===== src/rtl/phy_reset_pkg.sv =====
// Shared types for the PHY reset sequencer: FSM state encoding and retry width.
package phy_reset_pkg;

  localparam int RETRY_W = 4;

  typedef enum logic [2:0] {
    ST_PLL_RST  = 3'd0,
    ST_PLL_WAIT = 3'd1,
    ST_GT_RST   = 3'd2,
    ST_GT_WAIT  = 3'd3,
    ST_MAC_RST  = 3'd4,
    ST_RUN      = 3'd5,
    ST_FAIL     = 3'd6
  } state_e;

endpackage


===== src/rtl/phy_reset_sequencer_status_sync.sv =====
// Two-flop synchronizer for a single asynchronous status bit.
module status_sync #(
  parameter logic INIT = 1'b0
) (
  input  logic clk,
  input  logic resetn,
  input  logic i_async,
  output logic o_sync
);

  (* ASYNC_REG = "TRUE" *) logic r_meta_p0;
  logic r_sync_p1;

  // Stage 0 captures the raw input, stage 1 gives metastability a cycle to settle.
  always_ff @(posedge clk or negedge resetn) begin
    if (!resetn) begin
      r_meta_p0 <= INIT;
      r_sync_p1 <= INIT;
    end else begin
      r_meta_p0 <= i_async;
      r_sync_p1 <= r_meta_p0;
    end
  end

  assign o_sync = r_sync_p1;

endmodule


===== src/rtl/phy_reset_sequencer.sv =====
// PHY bring-up sequencer: PLL reset, transceiver reset, MAC reset, then link-ready,
// with per-phase timeouts, bounded retries, a terminal fail state and soft restart.
module phy_reset_sequencer
  import phy_reset_pkg::*;
#(
  parameter int PLL_RST_CYCLES = 16,
  parameter int LOCK_TIMEOUT   = 65535,
  parameter int GT_RST_CYCLES  = 16,
  parameter int DONE_TIMEOUT   = 65535,
  parameter int MAC_RST_CYCLES = 8,
  parameter int MAX_RETRIES    = 3,
  parameter int CNT_W          = 16
) (
  input  logic               clk,
  input  logic               resetn,
  input  logic               pll_lock,
  input  logic               tx_resetdone,
  input  logic               rx_resetdone,
  input  logic               soft_reset,
  output logic               pll_reset,
  output logic               gt_tx_reset,
  output logic               gt_rx_reset,
  output logic               mac_reset,
  output logic               link_ready,
  output logic               fail,
  output logic [RETRY_W-1:0] retry_count,
  output logic [2:0]         state
);

  localparam logic [CNT_W-1:0]   C_PLL_RST_LAST = CNT_W'(PLL_RST_CYCLES - 1);
  localparam logic [CNT_W-1:0]   C_LOCK_LAST    = CNT_W'(LOCK_TIMEOUT - 1);
  localparam logic [CNT_W-1:0]   C_GT_RST_LAST  = CNT_W'(GT_RST_CYCLES - 1);
  localparam logic [CNT_W-1:0]   C_DONE_LAST    = CNT_W'(DONE_TIMEOUT - 1);
  localparam logic [CNT_W-1:0]   C_MAC_RST_LAST = CNT_W'(MAC_RST_CYCLES - 1);
  localparam logic [RETRY_W-1:0] C_MAX_RETRIES  = RETRY_W'(MAX_RETRIES);
  localparam logic [RETRY_W-1:0] C_RETRY_SAT    = '1;
  localparam logic [CNT_W-1:0]   C_CNT_SAT      = '1;

  logic               w_pll_lock_s;
  logic               w_tx_done_s;
  logic               w_rx_done_s;
  state_e             r_state;
  state_e             w_state_next;
  logic [CNT_W-1:0]   r_cnt;
  logic               w_cnt_clr;
  logic               w_timeout;
  logic [RETRY_W-1:0] r_retry;
  logic [RETRY_W-1:0] w_retry_inc;
  logic               r_pll_reset;
  logic               r_gt_reset;
  logic               r_mac_reset;
  logic               r_link_ready;
  logic               r_fail;
  logic               w_pll_reset;
  logic               w_gt_reset;
  logic               w_mac_reset;
  logic               w_link_ready;
  logic               w_fail;

  status_sync #(.INIT(1'b0)) u_sync_lock (
    .clk     (clk),
    .resetn  (resetn),
    .i_async (pll_lock),
    .o_sync  (w_pll_lock_s)
  );

  status_sync #(.INIT(1'b0)) u_sync_tx (
    .clk     (clk),
    .resetn  (resetn),
    .i_async (tx_resetdone),
    .o_sync  (w_tx_done_s)
  );

  status_sync #(.INIT(1'b0)) u_sync_rx (
    .clk     (clk),
    .resetn  (resetn),
    .i_async (rx_resetdone),
    .o_sync  (w_rx_done_s)
  );

  // Next-state decision: soft restart first, then success before timeout per state.
  always_comb begin
    w_state_next = r_state;
    w_timeout    = 1'b0;
    w_retry_inc  = (r_retry == C_RETRY_SAT) ? r_retry : r_retry + RETRY_W'(1);
    if (soft_reset) begin
      w_state_next = ST_PLL_RST;
    end else begin
      case (r_state)
        ST_PLL_RST: begin
          if (r_cnt == C_PLL_RST_LAST) w_state_next = ST_PLL_WAIT;
        end
        ST_PLL_WAIT: begin
          if (w_pll_lock_s) begin
            w_state_next = ST_GT_RST;
          end else if (r_cnt == C_LOCK_LAST) begin
            w_timeout    = 1'b1;
            w_state_next = (w_retry_inc == C_MAX_RETRIES) ? ST_FAIL : ST_PLL_RST;
          end
        end
        ST_GT_RST: begin
          if (r_cnt == C_GT_RST_LAST) w_state_next = ST_GT_WAIT;
        end
        ST_GT_WAIT: begin
          if (!w_pll_lock_s) begin
            w_state_next = ST_PLL_RST;
          end else if (w_tx_done_s && w_rx_done_s) begin
            w_state_next = ST_MAC_RST;
          end else if (r_cnt == C_DONE_LAST) begin
            w_timeout    = 1'b1;
            w_state_next = (w_retry_inc == C_MAX_RETRIES) ? ST_FAIL : ST_GT_RST;
          end
        end
        ST_MAC_RST: begin
          if (r_cnt == C_MAC_RST_LAST) w_state_next = ST_RUN;
        end
        ST_RUN: begin
          if (!w_pll_lock_s) begin
            w_state_next = ST_PLL_RST;
          end else if (!w_tx_done_s || !w_rx_done_s) begin
            w_state_next = ST_GT_RST;
          end
        end
        ST_FAIL: begin
          w_state_next = ST_FAIL;
        end
        default: begin
          w_state_next = ST_PLL_RST;
        end
      endcase
    end
    w_cnt_clr = soft_reset || (w_state_next != r_state);
  end

  // Output decode from the upcoming state so registered outputs track the state register.
  always_comb begin
    w_pll_reset  = 1'b1;
    w_gt_reset   = 1'b1;
    w_mac_reset  = 1'b1;
    w_link_ready = 1'b0;
    w_fail       = 1'b0;
    case (w_state_next)
      ST_PLL_WAIT: w_pll_reset = 1'b0;
      ST_GT_RST:   w_pll_reset = 1'b0;
      ST_GT_WAIT: begin
        w_pll_reset = 1'b0;
        w_gt_reset  = 1'b0;
      end
      ST_MAC_RST: begin
        w_pll_reset = 1'b0;
        w_gt_reset  = 1'b0;
      end
      ST_RUN: begin
        w_pll_reset  = 1'b0;
        w_gt_reset   = 1'b0;
        w_mac_reset  = 1'b0;
        w_link_ready = 1'b1;
      end
      ST_FAIL: w_fail = 1'b1;
      default: ;
    endcase
  end

  // State register and phase counter, cleared on every transition or restart.
  always_ff @(posedge clk or negedge resetn) begin
    if (!resetn) begin
      r_state <= ST_PLL_RST;
      r_cnt   <= '0;
    end else begin
      r_state <= w_state_next;
      if (w_cnt_clr) begin
        r_cnt <= '0;
      end else if (r_cnt != C_CNT_SAT) begin
        r_cnt <= r_cnt + CNT_W'(1);
      end
    end
  end

  // Retry count: bumps on timeout, clears on restart or once the link is up.
  always_ff @(posedge clk or negedge resetn) begin
    if (!resetn) begin
      r_retry <= '0;
    end else if (soft_reset || (w_state_next == ST_RUN)) begin
      r_retry <= '0;
    end else if (w_timeout) begin
      r_retry <= w_retry_inc;
    end
  end

  // Registered reset and status outputs.
  always_ff @(posedge clk or negedge resetn) begin
    if (!resetn) begin
      r_pll_reset  <= 1'b1;
      r_gt_reset   <= 1'b1;
      r_mac_reset  <= 1'b1;
      r_link_ready <= 1'b0;
      r_fail       <= 1'b0;
    end else begin
      r_pll_reset  <= w_pll_reset;
      r_gt_reset   <= w_gt_reset;
      r_mac_reset  <= w_mac_reset;
      r_link_ready <= w_link_ready;
      r_fail       <= w_fail;
    end
  end

  assign pll_reset   = r_pll_reset;
  assign gt_tx_reset = r_gt_reset;
  assign gt_rx_reset = r_gt_reset;
  assign mac_reset   = r_mac_reset;
  assign link_ready  = r_link_ready;
  assign fail        = r_fail;
  assign retry_count = r_retry;
  assign state       = r_state;

endmodule

===== config.mk =====
export PLATFORM = asap7
export DESIGN_NAME = phy_reset_sequencer
export DESIGN_NICKNAME = d
export VERILOG_FILES = /design/src/rtl/phy_reset_pkg.sv /design/src/rtl/phy_reset_sequencer_status_sync.sv /design/src/rtl/phy_reset_sequencer.sv
export SDC_FILE = /design/constraint.sdc
export NUM_CORES = 1
export LEC_CHECK = 0
export BUFFER_PORTS_ARGS = -buffer_cell BUFx4_ASAP7_75t_R
export CORE_ASPECT_RATIO = 1.75
export CORE_MARGIN = 3
export CORE_UTILIZATION = 50
export CORNER = TC
export DETAILED_ROUTE_END_ITERATION = 8
export GPL_TIMING_DRIVEN = 1
export PLACE_DENSITY = 0.75
export SYNTH_ARGS = -nofsm -noshare
export SYNTH_HDL_FRONTEND = slang
export SYNTH_SLANG_ARGS = --single-unit

===== constraint.sdc =====
# times in ps, capacitances in fF
create_clock -name clk -period 340 [get_ports clk]
set_input_delay 51 -clock clk [delete_from_list [all_inputs] [get_ports clk]]
set_output_delay 51 -clock clk [all_outputs]
set_load 0.5 [all_outputs]

# Word level (Yosys, flattened, before mapping)

Index checks and enable logic that the tools add are counted.
Widths: inputs -> output; s select.

Add/subtract/negate cells: 2
Equal/unequal tests: 19
Mux-type cells: 30
Reduce and logical (&&, ||, !) cells: 11

Operator list:

| cell                  | number |
|---|---|
| $mux 3                | 13 |
| $mux 16               | 2 |
| $pmux 3 s7            | 1 |
| $eq 3x3->1 const B    | 6 |
| $add 16x1->16 const B | 1 |
| $eq 16x16->1 const B  | 1 |
| $eq 16x3->1 const B   | 1 |
| $eq 16x4->1 const B   | 1 |
| $ne 16x16->1 const B  | 1 |
| $eq 3x2->1 const B    | 4 |
| $mux 4                | 3 |
| $mux 1                | 10 |
| $eq 3x1->1 const B    | 2 |
| $reduce_or 5->1       | 1 |
| $add 4x1->4 const B   | 1 |
| $eq 4x2->1 const B    | 1 |
| $eq 4x4->1 const B    | 1 |
| $reduce_bool 2->1     | 2 |
| $logic_not 3->1       | 1 |
| $logic_or 1x1->1      | 3 |
| $ne 3x3->1            | 1 |
| $reduce_or 3->1       | 1 |
| $logic_not 1->1       | 2 |
| $pmux 1 s2            | 1 |
| $logic_and 1x1->1     | 1 |

Register bits after elaboration: 34
Input bits: 6
Output and inout port bits: 13
Logic and storage cells: 76

# Logic depth before layout (Yosys ltp)

Gate-level depths: netlist of the first run.

Word-level depth: 12
Depth in mapped cells: 8
Depth with buffers taken out: 6

# Modules after synthesis

Synthesis of the first run repeated with hierarchy kept, for this count alone.

Cell total of the unflattened synthesis: 207
Area total of the unflattened synthesis: 29.437 um^2

Modules (own cells, without submodules):

| module              | times used | cells each | area an instance (um^2) | sequential area each (um^2) |
|---|---|---|---|---|
| phy_reset_sequencer | 1          | 192        | 26.594                  | 10.614 |
| status_sync         | 3          | 5          | 0.948                   | 0.758 |

# Least setup slack after synthesis of the first run

No wires, ideal clock.

Path kind: reg-to-reg
Start: register r_cnt[4]
End: register r_retry[1], in the netlist retry_count[1]
Library setup time: 21.8 ps
Data arrival time: 297.5 ps
Required time: 318.2 ps
Setup slack: 20.7 ps
Cell stages (with the launch flop): 7
Buffers on the path: 0
Period minus slack after synthesis: 319.3 ps
Cells stage by stage: DFFASRHQNx1 -> OR3x1 -> OR5x1 -> OR3x1 -> AOI22x1 -> AO211x2 -> AND4x2

Cells in the longest elaborated chain, start to end: 9
Elaborated cells on any way between the ends: 23
Classes of those cells: eq/ne: 4; mux: 17; reduce/logical: 2

RTL lines:

| element                                     | line                                                  | source |
|---|---|---|
| from (decl)                                 | phy_reset_sequencer.sv:44                             | `logic [CNT_W-1:0] r_cnt;` |
| from (signal assigned)                      | phy_reset_sequencer.sv:174                            | `r_cnt <= r_cnt + CNT_W'(1);` |
| $eq 16x16->1                                | phy_reset_sequencer.sv:96, phy_reset_sequencer.sv:109 |  |
| $mux 3                                      | phy_reset_sequencer.sv:109                            | `end else if (r_cnt == C_DONE_LAST) begin` |
| $mux 3                                      | phy_reset_sequencer.sv:107                            | `end else if (w_tx_done_s && w_rx_done_s) begin` |
| $mux 3                                      | phy_reset_sequencer.sv:105                            | `if (!w_pll_lock_s) begin` |
| $pmux 3 s7                                  | phy_reset_sequencer.sv:89                             | `case (r_state)` |
| $mux 3                                      | phy_reset_sequencer.sv:86                             | `if (soft_reset) begin` |
| $eq 3x3->1                                  | phy_reset_sequencer.sv:183                            | `end else if (soft_reset \|\| (w_state_next == ST_RUN)) begin` |
| $logic_or 1x1->1                            | phy_reset_sequencer.sv:183                            |  |
| $mux 4 or $reduce_bool 2->1 (tied branches) | n/a                                                   |  |
| to (signal assigned)                        | phy_reset_sequencer.sv:186                            | `r_retry <= w_retry_inc;` |
| to (decl)                                   | phy_reset_sequencer.sv:47                             | `logic [RETRY_W-1:0] r_retry;` |

Parallel ways exist; a longest one is shown, timed or not.
A chain may end at the register's enable or synchronous reset.

# Worst setup path in the final report of the first run

Start: register r_cnt[5]
End: register r_cnt[2]

Cells in the longest elaborated chain, start to end: 9
Elaborated cells on any way between the ends: 18
Classes of those cells: eq/ne: 5; mux: 11; reduce/logical: 2

RTL lines:

| element                                      | line                                                  | source |
|---|---|---|
| $eq 16x16->1                                 | phy_reset_sequencer.sv:96, phy_reset_sequencer.sv:109 |  |
| $mux 3                                       | phy_reset_sequencer.sv:109                            |  |
| $mux 3                                       | phy_reset_sequencer.sv:107                            |  |
| $mux 3                                       | phy_reset_sequencer.sv:105                            |  |
| $pmux 3 s7                                   | phy_reset_sequencer.sv:89                             |  |
| $mux 3                                       | phy_reset_sequencer.sv:86                             |  |
| $ne 3x3->1                                   | phy_reset_sequencer.sv:132                            | `w_cnt_clr = soft_reset \|\| (w_state_next != r_state);` |
| $logic_or 1x1->1                             | phy_reset_sequencer.sv:132                            |  |
| $mux 16 or $reduce_bool 2->1 (tied branches) | n/a                                                   |  |

Parallel ways exist; a longest one is shown, timed or not.

==> flow_metrics.py, run 1 <==
metrics = {
    "run_status": {
        "status": "completed",
    },
    "global_route": {
        "grt_max_degree": 35,
        "grt_first_pass_wirelength_um": 820,
        "grt_use_total_pct": 3.43,
        "grt_overflow": 0,
        "grt_pass1_vias": 1789,
    },
    "synth": {
        "synth.most_common_cell": "DFFASRHQNx1",
        "synth_top_flop_cell": "DFFASRHQNx1",
        "synth_top_area_share_pct": 48.2,
        "ys_seq_area_share_pct": 48.2,
        "yosysTopAreaCell": "DFFASRHQNx1",
        "ys_ff_latch": 34,
        "syn_area_sq_um": 26.8,
        "synth.distinct_cells": 33,
        "syn_inst": 185,
        "synthTopCellsByArea": "DFFASRHQNx1 (48%), OR3x1 (4.9%), INVx1 (4.6%)",
        "async_flop_share_pct": 100,
        "yosys-top-cells-count": "DFFASRHQNx1 (34), INVx1 (28), OR3x1 (15)",
        "syn_avg_cell_area_sq_um": 0.145,
        "synth-warning-count": 1,
    },
    "die": {
        "dieWidth_um": 11.5,
        "ios": 19,
        "die_height_um": 15.7,
        "row_count": 34,
        "die_area_sq_um": 181,
        "coreArea_sq_um": 50.1,
        "start_util_pct": 53.4,
    },
    "timing": {
        "timing.hold.ws_ps": 5.57,
        "slew_headroom_pct": 74.2,
        "fin_skew_ps": 4.88,
        "period_needed_ps": 323,
        "rsz0062_at_grt": "false",
        "setup_violations": 0,
        "tightest_slew_ps": 82.7,
        "finalHoldViolations": 0,
        "fin_crit_sh_pct": 94.9,
        "fin_tns_setup_ps": 0,
        "fmax_mhz": 3100,
        "report.final.slew_viol_count": 0,
    },
    "finish": {
        "insertedDiodeCount": 0,
        "fin_nets": 263,
        "syn_to_final_growth_pct": 27.0,
        "drive_gt1_share_pct": 32.6,
    },
    "power": {
        "leakagePower_nw": 27.3,
        "ir_worst_vdd_mv": 3.15,
        "power_density_mw_per_mm2": 5000,
        "fin_total_pwr_mw": 0.170,
    },
    "clock_tree": {
        "clk_path_buf_depth": 2,
        "path_clk_slew_ps": 33,
        "cts_buffers": 5,
        "clk_latency_ps": 53,
        "cts_max_level": 2,
        "cts_tree": "built",
        "cts_root_buffer": "BUFx2",
        "cts-resized-gates": 0,
        "cts_sinks": 34,
    },
    "hold_path": {
        "hold_path.class": "in2async",
    },
    "worst_setup_path": {
        "timing.rr.start": "r_cnt[5]",
        "crit_start": "r_cnt[5]",
        "crit_path_end": "r_cnt[2]",
        "required_ps": 389,
        "cp_max_fo": 13,
        "r2r_slack_ps": 17,
        "cp_data_arrival_time_ps": 372,
        "path_class": "reg2reg",
        "r2r.worst_path.cells": 6,
        "r2r-end": "r_cnt[2]",
        "critPathLaunchType": "flop",
        "end_kind": "flop",
    },
    "routing": {
        "drtAntennaViolNets": 0,
        "detail_route.wirelength_um": 499,
        "route.vias.total": 1894,
        "wire_per_inst_um": 1.53,
        "first_iter_violations": 36,
        "drt_first_pass_iters": 2,
        "drt-vias-per-instance": 5.81,
        "drc_errors": 0,
    },
    "placed_design": {
        "io_buffer_count": 18,
        "hpwl_um": 408,
        "place_congestion": 0.508,
    },
    "run": {
        "max-cap-violations": 0,
    },
}
[what timing repair did]
item | CTS | global route
hold buffers | 1 | 2
hold endpoints to repair | 1 | 2
setup buffers | 0 | 0
[state kept, by name, indices dropped and copies added (netlist names)]
register / count
u_sync_rx.o_sync: 1
u_sync_tx.o_sync: 1
mac_reset: 1
u_sync_lock.r_meta_p0: 1
fail: 1
gt_rx_reset: 1
link_ready: 1
retry_count: 4
u_sync_rx.r_meta_p0: 1
state: 3
u_sync_tx.r_meta_p0: 1
r_cnt: 16
pll_reset: 1
u_sync_lock.o_sync: 1
[worst min-delay path by stage]
stage                                from                   to  slack, ps  cells after the start
floorplan                          resetn          gt_rx_reset         24                      0
global placement    u_sync_lock.r_meta_p0   u_sync_lock.o_sync         47                      1
detailed placement  u_sync_lock.r_meta_p0   u_sync_lock.o_sync         47                      1
CTS                          rx_resetdone  u_sync_rx.r_meta_p0       0.08                      1
global route                       resetn             r_cnt[1]          5                      1
finish                             resetn       retry_count[2]          6                      1
[metrics by stage]
step	util [%]	cells	setup slack [ps]	cell area, sq um
after detailed placement	65.8	315	20.2	32.9
after floorplan	-	218	20.7	28.2
final	67.9	326	17.2	34.0
after global placement	65.8	315	24.3	32.9
after CTS	67.6	324	17.3	33.8
after global routing	67.9	326	7.00	34.0
[metal layers]
layer  wire length, um  share of wire (%)  track usage (%)  up-vias
M3                 279                 56             7.72       82
M6                   0                  0                0        0
M5                  11                2.2             1.03        0
M1                   -                  -                -      743
M4                  31                6.2             1.26       11
M2                 177                 35             6.45     1058
M7                   0                  0                0        -
[placed cells by master, fill, tap and decap left out, types with 3 or more instances in the layout]
cell         instances
OR4x1                6
OA21x2               5
OR2x2                5
AND4x1               5
BUFx3               16
NAND2x1             11
DFFASRHQNx1         34
AND3x1              13
OAI21x1              4
INVx1               28
XOR2x2               4
AO21x1              10
BUFx4               18
OA211x2              6
OR3x1               15
BUFx2                8
AND2x2               8
NOR2x1               4
TIEHIx1             34
OR5x1                3
[worst max-delay path, cell delays in order (launching register included)]
cell and delay (ps):
DFFASRHQNx1 66, OR3x1 34, OR5x1 64, OR2x2 35, AO21x1 21, OA211x2 47, OA211x2 49
[logic make-up after synthesis]
family                 synth area share, %
AND/OR/NAND/NOR                       27.2
buffers and inverters                 6.81
flip-flops                            48.2
AO/OA/AOI/OAI                         14.1
XOR/XNOR                              3.60
other                                0.163
[final cells by class]
| type | count | area [sq um] |
|---|---|---|
| multi-input combinational | 115 | 12.0 |
| tap | 68 | 1.98 |
| fill | 270 | 16.1 |
| tie | 34 | 1.49 |
| timing repair buffer | 37 | 3.46 |
| clock inverter | 1 | 0.0875 |
| clock buffer | 7 | 0.744 |
| inverter | 30 | 1.34 |
| sequential | 34 | 12.9 |
[report_power, final]
| group | internal, mW | switching, mW | total [mW] |
|---|---|---|---|
| Clock | 0.0384 | 0.0406 | 0.0791 |
| Combinational | 0.00537 | 0.00882 | 0.0142 |
| Sequential | 0.0747 | 0.00196 | 0.0767 |
| Total | 0.118 | 0.0514 | 0.170 |
Note: power is estimated with default switching activity, not from simulation.
==> run 2, diff against run 1 <==
BUFFER_PORTS_ARGS = unset   (was -buffer_cell BUFx4_ASAP7_75t_R)
DONT_BUFFER_PORTS = 1   (was unset)
PLACE_DENSITY = 0.72   (was 0.75)
==> run 2 against run 1 <==
Effect of this change:
- total power shrank 11%
- largest power group is now sequential cells
- maximum frequency down 3.3%
- clock skew grew 0.26 ps
- die area unchanged
- utilization is 4.3 points lower
- clock power fell by 21%
- wire length grew 5.0%
- critical path depth unchanged
- hold slack got worse by 1.2 ps
- non-clock buffer count shrank 18
- via count fell by 2.0%
- count of clock-buffer cells in the layout fell by 2
==> flow_metrics.py, run 2 (synthesis gave the netlist of run 1 again) <==
metrics = {
    "die": {
        "die_area_sq_um": 181,
        "row_count": 34,
        "coreArea_sq_um": 50.1,
        "die_height_um": 15.7,
        "start_util_pct": 53.4,
        "dieWidth_um": 11.5,
        "ios": 19,
    },
    "timing": {
        "slew_headroom_pct": 52.4,
        "period_needed_ps": 334,
        "fin_crit_sh_pct": 98.2,
        "tightest_slew_ps": 152,
        "fin_tns_setup_ps": 0,
        "rsz0062_at_grt": "false",
        "finalHoldViolations": 0,
        "report.final.slew_viol_count": 0,
        "fin_skew_ps": 5.14,
        "fmax_mhz": 2990,
        "setup_violations": 0,
    },
    "power": {
        "leakagePower_nw": 22.8,
        "power_density_mw_per_mm2": 4760,
        "ir_worst_vdd_mv": 3.92,
    },
    "clock_tree": {
        "cts_root_buffer": "BUFx2",
        "cts_buffers": 5,
        "cts-resized-gates": 0,
        "cts_tree": "built",
        "cts_sinks": 34,
        "path_clk_slew_ps": 35,
        "clk_path_buf_depth": 2,
        "cts_max_level": 2,
        "clk_latency_ps": 53,
        "cts_hold_buf": 8,
        "postCtsSetupRepairBufs": 0,
    },
    "finish": {
        "largest_register": "r_cnt",
        "drive_gt1_share_pct": 27.5,
        "largest_reg_flops": 16,
        "n_fill_cell": 270,
        "fin_nets": 245,
        "syn_to_final_growth_pct": 19.1,
        "final_area_sq_um": 31.9,
        "final_cell_mix": "DFFASRHQNx1 (34), TIEHIx1 (34), INVx1 (28), OR3x1 (15)",
        "insertedDiodeCount": 0,
    },
    "routing": {
        "drt-vias-per-instance": 6.03,
        "route.vias.total": 1856,
        "drtAntennaViolNets": 0,
        "routed-wl-m4_um": 43,
        "first_iter_violations": 47,
        "detail_route.wirelength_um": 524,
        "dr_wl_m3_um": 302,
        "drc_errors": 0,
        "wire_per_inst_um": 1.70,
        "wl_m2_um": 162,
        "drt_first_pass_iters": 2,
    },
    "run_status": {
        "status": "completed",
    },
    "placed_design": {
        "io_buffer_count": 0,
        "dpl-instance-area_sq_um": 30.7,
        "hpwl_um": 426,
        "place_congestion": 0.526,
    },
    "worst_setup_path": {
        "cpPeakStageDelay_ps": 77,
        "cpMostUsedCell": "OA211x2",
        "end_kind": "flop",
        "critPathLaunchType": "flop",
        "cpMaxStageDelayCell": "DFFASRHQNx1",
        "crit_buf_inv": 1,
        "critPathTopFamily": "compound AO/OA/AOI/OAI gates",
        "cp_max_fo": 16,
        "worstPathCellList": "INVx1 > OR5x1 > OR2x2 > AO21x1 > OA211x2 > OA211x2",
        "required_ps": 389,
        "cp_data_arrival_time_ps": 383,
        "path_class": "reg2reg",
    },
    "run": {
        "max-cap-violations": 0,
    },
    "global_route": {
        "grt_max_degree": 35,
        "grt_overflow": 0,
        "grt_first_pass_wirelength_um": 847,
        "grt_use_total_pct": 3.52,
        "grt_pass1_vias": 1837,
    },
    "hold_path": {
        "hold_path.class": "in2reg",
    },
}
==> run 2: changes by cell type in the layout (fill, tap and decap cells not counted), sizes merged <==
cell / previous run / this run
INV: 31 / 33
BUF: 44 / 24
==> run 2: final cells by class <==
type	instances	area (sq um)	area share [%]
repair buffers	19	1.55	4.85
clock inverters	3	0.248	0.778
clock buffers	5	0.365	1.14
flip-flops and latches	34	12.9	40.5
inverters	30	1.34	4.21
multi-input cells	115	12.0	37.7
well taps	68	1.98	6.22
tie cells	34	1.49	4.67
==> run 2: worst paths after layout <==
| path | from | slack (ps) | endpoint | cells after the start |
|---|---|---|---|---|
| max in group asynchronous | resetn | 247 | pll_reset | 1 |
| min in group asynchronous | resetn | 19 | retry_count[3] | 1 |
| worst max-delay path | r_cnt[0] | 6 | r_cnt[13] | 6 |
| worst min register to register | u_sync_rx.r_meta_p0 | 45 | u_sync_rx.o_sync | 1 |
| worst max register to register | r_cnt[0] | 6 | r_cnt[13] | 6 |
| worst min-delay path | soft_reset | 4 | state[0] | 2 |
==> run 2: per-stage QoR <==
step                util, %  cells  setup slack (ps)  hold slack, ps  power (mW)
global route           63.6    308              1.86            1.28       0.157
detailed placement     61.2    292              16.2            31.0      0.0883
CTS                    63.6    308              9.55            2.71       0.152
global placement       61.2    292              19.1            31.0      0.0880
floorplan                 -    218              20.7            24.3      0.0877
finish                 63.6    308              6.09            4.40       0.152
==> run 2: power breakdown <==
group	leakage [nW]	internal, mW	switching (mW)
sequential	5.26	0.0747	0.00191
combinational	16.9	0.00426	0.00883
clock	0.622	0.0193	0.0428
==> run 2: layer usage <==
metal	part of all wire, %	GRT usage [%]	vias up
M3	58	8.32	99
M7	0	0	-
M6	0	0	0
M4	8.2	1.37	9
M5	2.9	1.14	0
M2	31	6.03	1041
M1	-	-	707
==> run 3, diff against run 2 <==
--- a/config.mk
+++ b/config.mk
@@ -7,5 +7,5 @@
 export LEC_CHECK = 0
 export CORE_ASPECT_RATIO = 1.75
-export CORE_MARGIN = 3
+export CORE_MARGIN = 1.2
 export CORE_UTILIZATION = 50
 export CORNER = TC
==> constraint.sdc (replaced) <==
# times in ps, capacitances in fF
create_clock -name clk -period 340 [get_ports clk]
set_input_delay 34 -clock clk [delete_from_list [all_inputs] [get_ports clk]]
set_output_delay 34 -clock clk [all_outputs]
set_load 0.5 [all_outputs]
==> run 3 against run 2 <==
Effect of this change:
- die area decreased by 47%
- final area rose by 3.1%
- setup slack better by 2.1 ps
- via count rose by 1.3%
- sequential cell count unchanged
- non-clock buffer count grew 9
- total power up 12%
- global-route usage up 3.0 points
- largest power group is now the clock network
==> flow_metrics.py, run 3 (synthesis gave the netlist of run 1 again) <==
metrics = {
    "worst_setup_path": {
        "r2r-end": "r_cnt[2]",
        "cp_data_arrival_time_ps": 380,
        "required_ps": 388,
        "r2r_slack_ps": 8,
        "end_kind": "flop",
        "critPathLaunchType": "flop",
        "timing.rr.start": "r_cnt[4]",
        "cp_max_fo": 16,
        "path_class": "reg2reg",
        "r2r.worst_path.cells": 6,
    },
    "finish": {
        "final_cell_mix": "DFFASRHQNx1 (34), TIEHIx1 (34), INVx1 (28), BUFx2 (19)",
        "drive_gt1_share_pct": 30.1,
        "largest_register": "r_cnt",
        "fin_nets": 254,
        "insertedDiodeCount": 0,
        "multi_input_area_sq_um": 12.0,
        "final_area_sq_um": 32.8,
        "seq_area_sq_um": 12.9,
        "largest_reg_flops": 16,
        "syn_to_final_growth_pct": 22.7,
        "n_fill_cell": 303,
    },
    "die": {
        "ios": 19,
        "die_area_sq_um": 95.8,
        "start_util_pct": 51.9,
        "die_height_um": 12.1,
        "row_count": 35,
        "coreArea_sq_um": 51.5,
        "dieWidth_um": 7.93,
    },
    "power": {
        "pwr-share-clk_pct": 46.5,
        "p_comb_share_pct": 8.5,
        "ir_worst_vdd_mv": 3.49,
        "internal_power_mw": 0.120,
        "swShare_pct": 29.5,
        "power_density_mw_per_mm2": 5180,
        "p_sw_mw": 0.0501,
        "leakagePower_nw": 24.3,
        "seqPwrFrac_pct": 45.0,
    },
    "global_route": {
        "grt_pass1_vias": 1792,
        "grt_use_total_pct": 6.51,
        "grtUsagem4_pct": 1.83,
        "top_usage_layer": "M3",
        "grt_max_degree": 35,
        "grt_overflow": 0,
        "grt_use_m2_pct": 12.0,
        "use_m3_pct": 15.3,
        "grt_first_pass_wirelength_um": 799,
    },
    "routing": {
        "drc_errors": 0,
        "drtAntennaViolNets": 0,
        "route.vias.total": 1881,
        "drt_first_pass_iters": 2,
        "wl_m2_um": 139,
        "wire_per_inst_um": 1.49,
        "first_iter_violations": 33,
        "drt-vias-per-instance": 5.90,
        "dr_wl_m3_um": 280,
        "routed-wl-m4_um": 42,
        "detail_route.wirelength_um": 474,
    },
    "timing": {
        "setup_ws_ps": 8.20,
        "setup_violations": 0,
        "finalHoldViolations": 0,
        "fin_crit_sh_pct": 97.6,
        "tightest_slew_ps": 148,
        "timing.hold.ws_ps": 4.07,
        "fin_tns_setup_ps": 0,
        "fmax_mhz": 3010,
        "slew_headroom_pct": 53.8,
        "report.final.slew_viol_count": 0,
        "fin_skew_ps": 4.45,
        "rsz0062_at_grt": "false",
        "period_needed_ps": 332,
    },
    "clock_tree": {
        "cts_root_buffer": "BUFx2",
        "path_clk_slew_ps": 33,
        "cts_tree": "built",
        "cts_max_level": 2,
        "clk_path_buf_depth": 2,
        "clk_latency_ps": 52,
        "cts_buffers": 5,
        "cts-resized-gates": 0,
        "cts_sinks": 34,
    },
    "placed_design": {
        "hpwl_um": 370,
        "dpl-instance-area_sq_um": 31.1,
        "place_congestion": 0.473,
        "dp_slack_ps": 15.3,
        "io_buffer_count": 0,
    },
    "hold_path": {
        "hold_path.class": "in2async",
    },
    "run_status": {
        "status": "completed",
    },
    "run": {
        "max-cap-violations": 0,
    },
}
==> run 3: layer usage <==
layer / part of all wire [%] / vias to the layer above
M3: 59 / 104
M7: 0 / -
M6: 0 / 0
M4: 8.9 / 14
M5: 2.5 / 0
M2: 29 / 1038
M1: - / 725
==> run 3: final cells by class <==
class	count	area share, %
clock buffers	8	2.49
inverters	30	4.09
multi-input cells	115	36.5
flip-flops and latches	34	39.3
well taps	70	6.22
tie cells	34	4.53
repair buffers	28	6.88
==> run 3: worst max path at each step <==
stage                        start        endpoint  slack, ps  depth (start not counted)
final                     r_cnt[4]        r_cnt[2]          8                          6
after global routing      r_cnt[5]       r_cnt[13]        0.4                          6
after CTS                 r_cnt[4]        r_cnt[2]         10                          6
after detailed placement  r_cnt[4]        r_cnt[2]         15                          6
after global placement    r_cnt[4]        r_cnt[2]         20                          6
after floorplan           r_cnt[4]  retry_count[1]         21                          6
==> run 3: stage by stage <==
step | cells | power (mW) | util, %
CTS | 318 | 0.170 | 63.6
floorplan | 218 | 0.0877 | -
finish | 319 | 0.170 | 63.7
global placement | 298 | 0.0885 | 60.3
detailed placement | 298 | 0.0887 | 60.3
global route | 319 | 0.175 | 63.7
==> run 3: worst max-delay path, stage by stage, from the launching register on <==
cell and delay (ps):
DFFASRHQNx1 68, OR3x1 35, OR5x1 64, OR2x2 35, AO21x1 21, OA211x2 51, OA211x2 52
==> run 3: repair_timing <==
action | 4_1_cts | 5_1_grt
setup buffers | 0 | 0
endpoints found under the hold margin | 43 | 1
setup endpoints to repair | 0 | 0
hold buffers | 12 | 1
==> run 3: power by group through the flow <==
stage / clock network (mW) / registers, mW / logic (mW)
2_1_floorplan: 0 / 0.0790 / 0.00874
3_3_place_gp: 0 / 0.0790 / 0.00950
3_5_place_dp: 0 / 0.0791 / 0.00958
4_1_cts: 0.0795 / 0.0765 / 0.0141
5_1_grt: 0.0830 / 0.0766 / 0.0153
6_report: 0.0790 / 0.0765 / 0.0144
